File: config.mk
export PLATFORM = asap7
export DESIGN_NAME = mini_vga_scanout
export DESIGN_NICKNAME = d
export VERILOG_FILES = /design/src/rtl/mini_vga_scanout.sv
export SDC_FILE = /design/constraint.sdc
export NUM_CORES = 1
export LEC_CHECK = 0
export BUFFER_PORTS_ARGS = -buffer_cell BUFx2_ASAP7_75t_R
export CAP_MARGIN = 10
export CORE_MARGIN = 1
export CORE_UTILIZATION = 55
export CORNER = BC
export CTS_BUF_LIST = BUFx2_ASAP7_75t_R
export CTS_CLUSTER_DIAMETER = 50
export DETAILED_ROUTE_END_ITERATION = 10
export PLACE_DENSITY_LB_ADDON = 0.08
export REMOVE_ABC_BUFFERS = 1
export SKIP_CTS_REPAIR_TIMING = 1
export SLEW_MARGIN = 10
export SYNTH_ARGS = -nofsm -noshare
export SYNTH_HDL_FRONTEND = slang
export SYNTH_SLANG_ARGS = --single-unit
File: constraint.sdc
# times in ps, capacitances in fF
create_clock -name clk -period 420 [get_ports clk]
set_clock_uncertainty 15 [all_clocks]
set_input_delay 0 -clock clk [delete_from_list [all_inputs] [get_ports clk]]
set_output_delay 0 -clock clk [all_outputs]
set_load 3 [all_outputs]
File: src/rtl/mini_vga_scanout.sv
// mini_vga_scanout: VGA timing generator, colour realignment stage and RGB332 decoder with a vblank event flag.
// Optional frame border (forced white on the visible edge pixels) is enabled by defining MINI_VGA_SCANOUT_BORDER_EN.
module mini_vga_scanout #(
    parameter int BPP         = 8,
    parameter int COLOR_DELAY = 7,
    parameter int H_VISIBLE   = 640,
    parameter int H_FRONT     = 16,
    parameter int H_SYNC      = 96,
    parameter int H_BACK      = 48,
    parameter int V_VISIBLE   = 480,
    parameter int V_FRONT     = 10,
    parameter int V_SYNC      = 2,
    parameter int V_BACK      = 33
) (
    input  logic                  clk,
    input  logic                  reset,
    output logic signed [31:0]    ext_count_h,
    output logic signed [31:0]    ext_count_v,
    input  logic signed [BPP-1:0] ext_color,
    output logic [3:0]            vga_r,
    output logic [3:0]            vga_g,
    output logic [3:0]            vga_b,
    output logic                  vga_hs,
    output logic                  vga_vs,
    output logic                  vga_de,
    output logic                  vblank_pending,
    input  logic                  vblank_ack,
    output logic [31:0]           frame_count
);

    localparam int H_TOTAL      = H_VISIBLE + H_FRONT + H_SYNC + H_BACK;
    localparam int V_TOTAL      = V_VISIBLE + V_FRONT + V_SYNC + V_BACK;
    localparam int H_SYNC_START = H_VISIBLE + H_FRONT;
    localparam int H_SYNC_END   = H_SYNC_START + H_SYNC;
    localparam int V_SYNC_START = V_VISIBLE + V_FRONT;
    localparam int V_SYNC_END   = V_SYNC_START + V_SYNC;

    logic [31:0] h_cnt;
    logic [31:0] v_cnt;
    logic        h_wrap;
    logic        v_wrap;
    logic        vblank_event;

    assign h_wrap       = (h_cnt == 32'(H_TOTAL - 1));
    assign v_wrap       = (v_cnt == 32'(V_TOTAL - 1));
    assign vblank_event = (h_cnt == 32'd0) && (v_cnt == 32'(V_VISIBLE));

    always_ff @(posedge clk or negedge reset) begin
        if (!reset) begin
            h_cnt <= '0;
            v_cnt <= '0;
        end else if (h_wrap) begin
            h_cnt <= '0;
            v_cnt <= v_wrap ? '0 : v_cnt + 32'd1;
        end else begin
            h_cnt <= h_cnt + 32'd1;
        end
    end

    assign ext_count_h = $signed(h_cnt);
    assign ext_count_v = $signed(v_cnt);

    // Stage-0 timing decode; travels alongside the pixel sources' latency.
    logic de0;
    logic hs0;
    logic vs0;

    always_comb begin
        de0 = (h_cnt < 32'(H_VISIBLE)) && (v_cnt < 32'(V_VISIBLE));
        hs0 = !((h_cnt >= 32'(H_SYNC_START)) && (h_cnt < 32'(H_SYNC_END)));
        vs0 = !((v_cnt >= 32'(V_SYNC_START)) && (v_cnt < 32'(V_SYNC_END)));
    end

    logic [COLOR_DELAY-1:0] de_pipe;
    logic [COLOR_DELAY-1:0] hs_pipe;
    logic [COLOR_DELAY-1:0] vs_pipe;
    logic                   de_d;

    always_ff @(posedge clk or negedge reset) begin
        if (!reset) begin
            de_pipe <= '0;
            hs_pipe <= '1;
            vs_pipe <= '1;
        end else begin
            de_pipe[0] <= de0;
            hs_pipe[0] <= hs0;
            vs_pipe[0] <= vs0;
            for (int i = 1; i < COLOR_DELAY; i++) begin
                de_pipe[i] <= de_pipe[i-1];
                hs_pipe[i] <= hs_pipe[i-1];
                vs_pipe[i] <= vs_pipe[i-1];
            end
        end
    end

    assign de_d = de_pipe[COLOR_DELAY-1];

    logic [7:0] pix;

`ifdef MINI_VGA_SCANOUT_BORDER_EN
    localparam int HW = $clog2(H_TOTAL);
    localparam int VW = $clog2(V_TOTAL);

    // Counts are delayed with the syncs so the border lands on the same pixel as the colour.
    logic [HW-1:0] h_pipe [COLOR_DELAY];
    logic [VW-1:0] v_pipe [COLOR_DELAY];
    logic          border_d;

    always_ff @(posedge clk or negedge reset) begin
        if (!reset) begin
            for (int i = 0; i < COLOR_DELAY; i++) begin
                h_pipe[i] <= '0;
                v_pipe[i] <= '0;
            end
        end else begin
            h_pipe[0] <= h_cnt[HW-1:0];
            v_pipe[0] <= v_cnt[VW-1:0];
            for (int i = 1; i < COLOR_DELAY; i++) begin
                h_pipe[i] <= h_pipe[i-1];
                v_pipe[i] <= v_pipe[i-1];
            end
        end
    end

    assign border_d = (h_pipe[COLOR_DELAY-1] == HW'(0))
                   || (h_pipe[COLOR_DELAY-1] == HW'(H_VISIBLE - 1))
                   || (v_pipe[COLOR_DELAY-1] == VW'(0))
                   || (v_pipe[COLOR_DELAY-1] == VW'(V_VISIBLE - 1));

    always_comb begin
        pix = border_d ? 8'hFF : ext_color[7:0];
    end
`else
    always_comb begin
        pix = ext_color[7:0];
    end
`endif

    // Output register: colour and delayed timing are captured on the same edge, blanked outside de.
    always_ff @(posedge clk or negedge reset) begin
        if (!reset) begin
            vga_de <= 1'b0;
            vga_hs <= 1'b1;
            vga_vs <= 1'b1;
            vga_r  <= '0;
            vga_g  <= '0;
            vga_b  <= '0;
        end else begin
            vga_de <= de_d;
            vga_hs <= hs_pipe[COLOR_DELAY-1];
            vga_vs <= vs_pipe[COLOR_DELAY-1];
            if (de_d) begin
                vga_r <= {pix[7:5], pix[7]};
                vga_g <= {pix[4:2], pix[4]};
                vga_b <= {pix[1:0], pix[1:0]};
            end else begin
                vga_r <= '0;
                vga_g <= '0;
                vga_b <= '0;
            end
        end
    end

    // A coincident acknowledge loses to a new event so no vblank is ever missed.
    always_ff @(posedge clk or negedge reset) begin
        if (!reset) begin
            vblank_pending <= 1'b0;
            frame_count    <= '0;
        end else if (vblank_event) begin
            vblank_pending <= 1'b1;
            frame_count    <= frame_count + 32'd1;
        end else if (vblank_ack) begin
            vblank_pending <= 1'b0;
        end
    end

endmodule

==> results.tsv, run 1 <==
metric	value	unit
CTS tree	done	
Chip Height	15.2	um
#FFs+latches synth	129	
Compound-Gate Fraction of Synth Area	2.07	%
1st-iter DRT viols	151	
total grt overflow	0	
endpoints failing setup	0	
CTS clock-pin slew for the worst setup and hold paths	28	ps
final instance area	118	um2
min-delay src	ext_color[7]	
commonest non-fill, non-tap cell in the layout	BUFx2	
Layout area overhead	24.4	%
register area share after synthesis	51.4	%
CP Data Arrival Time	351	ps
slowest cell on the critical path	OR4x1	
top post-synthesis cells by area	DFFASRHQNx1 (51%), XNOR2x2 (12%), INVx1 (6.5%)	
fin crit share	75.9	%
Routed wire per std cell	1.83	um
Synthesis Warnings	1	
adder-cell share of the synthesized area	0	%
WHS Endpoint	vga_r[0]$_DFF_PN0_	
final hold vios	0	
Ports	123	
core footprint	170	um2
status	finished, final reports clean	
xor/xnor share of the synthesized area	13.4	%
Worst path most repeated cell	OR5x1	
pin count of the biggest net entering global routing	74	
wire length on M3	1000	um
fill cell count	903	
shortest period the worst path allows	319	ps
synthesized cell area	95.1	um2
Combinational Power Share	7.4	%
post-synth top area share	51.4	%
worst relative slew slack	57.0	%
post-synthesis simple-gate area fraction	24.9	%
Int Pwr	0.378	mW
DRC	0	
CP cell instances	OR5x1, OR3x1, OR4x1, OR5x1, XNOR2x2	
Die ar.	230	um2
DRT Wirelength	1920	um
DRT M2 WL	650	um
post-synthesis cell type count	30	
routed wire length on M4	199	um
worst reg2reg path endpoint	ext_count_v[11]$_DFFE_PN0P_	
CP max FO	22	
Placed Area	111	um2
H-tree Lvls	4	
Final Wtd Congestion	0.580	
proportion of layout cells with a drive suffix above 1	35.5	%
CP max stage delay	70	ps
Worst VDD drop	0.00215	V
Die Wd	15.2	um
most frequent cells in the layout	BUFx2 (201), INVx1 (142), DFFASRHQNx1 (129), TIEHIx1 (129), XNOR2x2 (71)	
fin util	69.6	%
syn_area_per_cell	0.152	um2
Critical Path End Type	register	
top cell type by total area after synthesis	DFFASRHQNx1	
RSZ-0062 raised after global routing	false	
first-pass GRT wire length	2960	um
WS Path Type	reg -> reg	
Fin Setup TNS	0	ps
Max clock buf depth	2	
hold depth	8	
fmax	3140	MHz
fin. max-slew vios	0	
Clock Sinks	129	
antenna viol nets, final	0	
Worst Setup Start Kind	register	
family with the most delay on the worst path	simple AND/OR/NAND/NOR gates	
Hold Crit Class	in -> reg	
latest clock arrival within the worst-skew pair	60	ps
FF-to-FF Start	ext_count_h[0]$_DFF_PN0_	
# rows	48	
GR Util All Layers	9.87	%
root buffer cell	BUFx2	
Reg2Reg Setup Slack	101	ps
First-pass DRT Iterations	4	
Detail Placement HPWL	1360	um
PortBufs	122	
PwrDens	5000	mW/mm2
Pleak	59.1	nW
P_sw	0.214	mW
MaxCap Viol Count	0	
switching part of the total power	36.1	%
vias in the first global route	6232	
Clock power frac	44.2	%
Register Area	48.9	um2
largest family of logic cells by synthesized area	simple AND/OR/NAND/NOR gates	
Worst Reg-to-Reg Cells	5	
Bufs and invs on worst path	0	
Multi-input gate area	38.4	um2
DR vias	6915	
Worst Path Required	453	ps
Slew @ Worst Pin	138	ps
Antenna diodes	0	
vias per cell	6.59	
sequential power share	48.4	%
Starting Density	55.9	%
number of CTS-inserted buffers	17	
nets	951	
Post-Syn Instances	624	
==> final cells by class <==
| cell class | instances | area share (%) |
|---|---|---|
| tap | 96 | 2.37 |
| clock buffer | 18 | 1.11 |
| tie | 129 | 4.77 |
| clock inverter | 14 | 0.937 |
| timing repair buffer | 187 | 11.7 |
| sequential | 129 | 41.3 |
| inverter | 143 | 5.30 |
| multi-input combinational | 333 | 32.5 |
==> per-layer routing <==
metal	GRT usage, %	up-vias	part of all wire (%)
M6	0	0	0
M2	21.6	3791	34
M3	20.3	486	52
M1	-	2545	-
M4	3.35	93	10
M5	3.20	0	3.7
M7	0	-	0
==> worst max-delay path by stage <==
stage                                         from                           to  slack (ps)  cells after the start
after global placement    ext_count_h[0]$_DFF_PN0_  ext_count_v[11]$_DFFE_PN0P_         115                      5
after global routing      ext_count_h[0]$_DFF_PN0_  ext_count_v[22]$_DFFE_PN0P_          92                      5
after CTS                 ext_count_h[0]$_DFF_PN0_  ext_count_v[11]$_DFFE_PN0P_         104                      5
after detailed placement  ext_count_h[0]$_DFF_PN0_  ext_count_v[11]$_DFFE_PN0P_         110                      5
final                     ext_count_h[0]$_DFF_PN0_  ext_count_v[11]$_DFFE_PN0P_         101                      5
after floorplan           ext_count_h[0]$_DFF_PN0_  ext_count_v[11]$_DFFE_PN0P_         133                      5
==> power by group through the flow <==
stage	registers [mW]	clock network, mW	logic, mW
after global routing	0.287	0.278	0.0463
after floorplan	0.296	0	0.0148
after CTS	0.286	0.264	0.0296
after global placement	0.296	0	0.0294
final	0.286	0.261	0.0436
after detailed placement	0.296	0	0.0296
==> logic make-up (layout without fill, tap and decap cells) <==
| group | Yosys count | after routing |
|---|---|---|
| AO/OA/AOI/OAI | 18 | 18 |
| XOR/XNOR | 79 | 79 |
| buffers and inverters | 161 | 362 |
| flip-flops | 129 | 129 |
| other | 1 | 129 |
| AND/OR/NAND/NOR | 236 | 236 |
==> worst register-to-register path, stage delays in order, from the launching register on <==
cell	delay [ps]
DFFASRHQNx1	61
OR5x1	60
OR3x1	30
OR4x1	70
OR5x1	49
XNOR2x2	22
==> metrics by stage <==
step / hold WS (ps) / std cells / setup slack (ps) / power, mW
finish: 7.95 / 1049 / 101 / 0.592
CTS: -68.0 / 986 / 104 / 0.580
global route: 3.87 / 1049 / 92.5 / 0.611
floorplan: -40.8 / 734 / 133 / 0.311
global placement: -0.792 / 954 / 115 / 0.326
detailed placement: -0.656 / 954 / 110 / 0.326
==> synthesized netlist by cell type <==
library cell,instances
TIEHIx1,1
OR3x4,2
AOI21x1,3
OA21x2,5
AND5x1,21
OR3x1,36
DFFASRHQNx1,129
BUFx6f,2
NOR3x1,3
XNOR2x2,71
XNOR2x1,7
BUFx3,1
XOR2x2,1
AND4x1,29
OR5x1,16
OR2x2,11
OR2x6,1
AND3x1,15
NAND2x1,5
OR4x2,4
OA211x2,1
OR4x1,36
INVx1,142
BUFx2,15
NOR2x1,28
NAND3x1,7
INVx2,1
AO21x1,2
AND2x2,22
OAI21x1,7
==> registers in the layout, indices dropped and copies added (netlist names) <==
signal          flops
vga_de              1
vga_vs              1
ext_count_h        32
vs_pipe             7
vga_hs              1
vga_g               3
vga_b               2
frame_count        32
vblank_pending      1
ext_count_v        32
vga_r               3
hs_pipe             7
de_pipe             7
Power figures use the tool's default switching activity.
==> inputs of run 2 (changes only) <==
ABC_AREA = 1   (was unset)
clock period = 310 ps   (was 420 ps; I/O delays follow)
==> run 2 against run 1 <==
Wire length up 31%. Flip-flop and latch count unchanged. Clock-buffer cell count down 1. Critical path type unchanged. Power up 41%.
==> results.tsv, run 2 <==
metric	value	unit	change
Worst VDD drop	0.00227	V	+5.6%
commonest non-fill, non-tap cell in the layout	BUFx2		
PwrDens	5470	mW/mm2	+9.3%
source of the critical timing path	ext_count_h[21]$_DFF_PN0_		
Antenna diodes	0		unchanged
fin. max-slew vios	0		unchanged
nets	1293		+36%
most frequent cell after synthesis	NAND2x1		
post-layout total power	0.833	mW	+41%
Post-Syn Instances	962		+54%
Critical Path End Type	register		
Layout area overhead	19.4	%	
Post-synth top cells	NAND2x1 (172), NOR2x1 (157), INVx1 (151)		
Hold WS	8.16	ps	+0.202 ps
H-tree Lvls	4		unchanged
Die ar.	297	um2	+29%
top layer in use	M5		
final hold vios	0		unchanged
post-synthesis cell type count	32		+6.7%
GR Util All Layers	9.97	%	+0.098 points
DR vias	8760		+27%
first-pass GRT wire length	3870	um	+31%
vias in the first global route	7806		+25%
1st-iter DRT viols	163		+7.9%
synthesized cell area	128	um2	+34%
status	finished, final reports clean		
Chip Height	17.2	um	+14%
routed wire length on M4	200	um	+0.50%
Worst Path Required	342	ps	-110 ps
Pleak	78.5	nW	+33%
core footprint	229	um2	+35%
fmax	3810	MHz	+22%
Die Wd	17.2	um	+14%
CP cell instances	NAND2x1, NOR2x1, NAND2x1, NOR2x1, INVx1, NOR2x1, INVx2, BUFx6f, NAND2x1, NAND2x1		
Max clock buf depth	2		unchanged
Main synth FF type	DFFASRHQNx1		
CP max stage delay	61	ps	-8 ps
Multi-input gate area	68.3	um2	+78%
Routed wire per std cell	1.78	um	-2.6%
WS Path Type	reg -> reg		
Worst path most repeated cell	NAND2x1		
Ports	123		unchanged
wire length on M3	1220	um	+22%
CTS tree	done		
shortest period the worst path allows	262	ps	-56.5 ps
root buffer cell	BUFx2		
CP max FO	21		-4.5%
top cell type by total area after synthesis	DFFASRHQNx1		
register area share after synthesis	38.3	%	-13 points
PortBufs	122		unchanged
MaxCap Viol Count	0		unchanged
DRT M2 WL	1040	um	+60%
most frequent cells in the layout	BUFx2 (208), NAND2x1 (172), NOR2x1 (157)		
Slew @ Worst Pin	114	ps	-23.6 ps
Final Wtd Congestion	0.575		-0.97%
latest clock arrival within the worst-skew pair	62	ps	+2 ps
vias per cell	6.23		-5.6%
# rows	56		+17%
top post-synthesis cells by area	DFFASRHQNx1 (38%), NAND2x1 (12%), NOR2x1 (11%)		
proportion of layout cells with a drive suffix above 1	28.0	%	-7.4 points
worst relative slew slack	64.4	%	+7.4 points
endpoints failing setup	0		unchanged
fill cell count	1344		+49%
RSZ-0062 raised after global routing	false		
pin count of the biggest net entering global routing	71		-4.1%
number of CTS-inserted buffers	17		unchanged
slowest cell on the critical path	DFFASRHQNx1		
Bufs and invs on worst path	3		+3
DRT Wirelength	2510	um	+31%
CP Data Arrival Time	294	ps	-57 ps
Clock Sinks	129		unchanged
Starting Density	55.6	%	-0.30 points
Worst Setup Start Kind	register		
antenna viol nets, final	0		unchanged
async set-reset flop share out of synthesis	100	%	unchanged
DRC	0		unchanged
fin util	66.4	%	-3.1 points
#FFs+latches synth	129		unchanged
CTS clock-pin slew for the worst setup and hold paths	32	ps	+4 ps
First-pass DRT Iterations	3		-1
syn_area_per_cell	0.133	um2	-13%
Register Area	48.9	um2	unchanged
FF-to-FF Start	ext_count_h[21]$_DFF_PN0_		
total grt overflow	0		unchanged
post-synth top area share	38.3	%	-13 points
Hold Crit Class	in -> async		
Detail Placement HPWL	1870	um	+38%
family with the most delay on the worst path	simple AND/OR/NAND/NOR gates		
fin crit share	84.6	%	+8.7 points
Synthesis Warnings	1		unchanged
## run 2: changes by cell type in the layout (fill, tap and decap cells not counted), sizes merged, moves of 16 or more
cell   before  now
AND4       29   13
XNOR2      78    1
OAI21       7   94
NOR3        3   21
NAND2       5  177
BUF       205  221
XOR2        1   72
OR3        38    1
AND5       21    0
OR4        40    4
INV       157  176
NOR2       28  162
## run 2: per-stage QoR
stage                     cells  TNS, ps  worst slack [ps]  cell area (um2)
after detailed placement   1304        0              59.8              144
after floorplan            1059    -1253             -53.4              130
after global placement     1304        0              61.0              144
after CTS                  1336        0              55.0              147
after global routing       1407        0              37.2              152
final                      1407        0              47.8              152
## run 2: final cells by class
type,instances,share of cell area (%)
Tap cell,112,2.14
Tie cell,129,3.70
Timing Repair Buffer,204,10.1
Sequential cell,129,32.1
Multi-Input combinational cell,636,44.8
Inverter,165,4.91
Clock buffer,17,0.813
Clock inverter,15,1.40
## run 2: path summary, 6_finish.rpt
check	end	slack (ps)	cells after the start
max	ext_count_v[20]$_DFFE_PN0P_	48	10
min	ext_count_v[12]$_DFFE_PN0P_	8	8
max reg2reg	ext_count_v[20]$_DFFE_PN0P_	48	10
min reg2reg	vs_pipe[2]$_DFF_PN1_	10	1
max in group asynchronous	vga_vs$_DFF_PN1_	199	8
min in group clk	vblank_pending$_DFFE_PN0P_	10	9
## run 2: worst reg2reg max path, stage by stage, from the launching register on
cell and delay (ps):
DFFASRHQNx1 61, NAND2x1 19, NOR2x1 12, NAND2x1 12, NOR2x1 15, INVx1 12, NOR2x1 13, INVx2 27
BUFx6f 27, NAND2x1 25, NAND2x1 12
## run 2: cells by family after synthesis
kind of cell / share of synthesized area (%)
buf+inv: 8.13
flops: 38.3
simple gates: 34.0
xor+xnor: 9.17
compound gates: 10.3
other cells: 0.0343
## run 2: power breakdown
part / switching, mW / total [mW] / internal, mW
logic: 0.0388 / 0.0622 / 0.0233
clock network: 0.276 / 0.383 / 0.107
registers: 0.000694 / 0.388 / 0.388
total: 0.315 / 0.833 / 0.518
## run 2: routing by layer
| metal | vias to the layer above | global-route usage [%] |
|---|---|---|
| M1 | 3431 | - |
| M2 | 4854 | 25.1 |
| M7 | - | 0 |
| M3 | 412 | 19.3 |
| M6 | 0 | 0 |
| M4 | 63 | 2.72 |
| M5 | 0 | 1.89 |
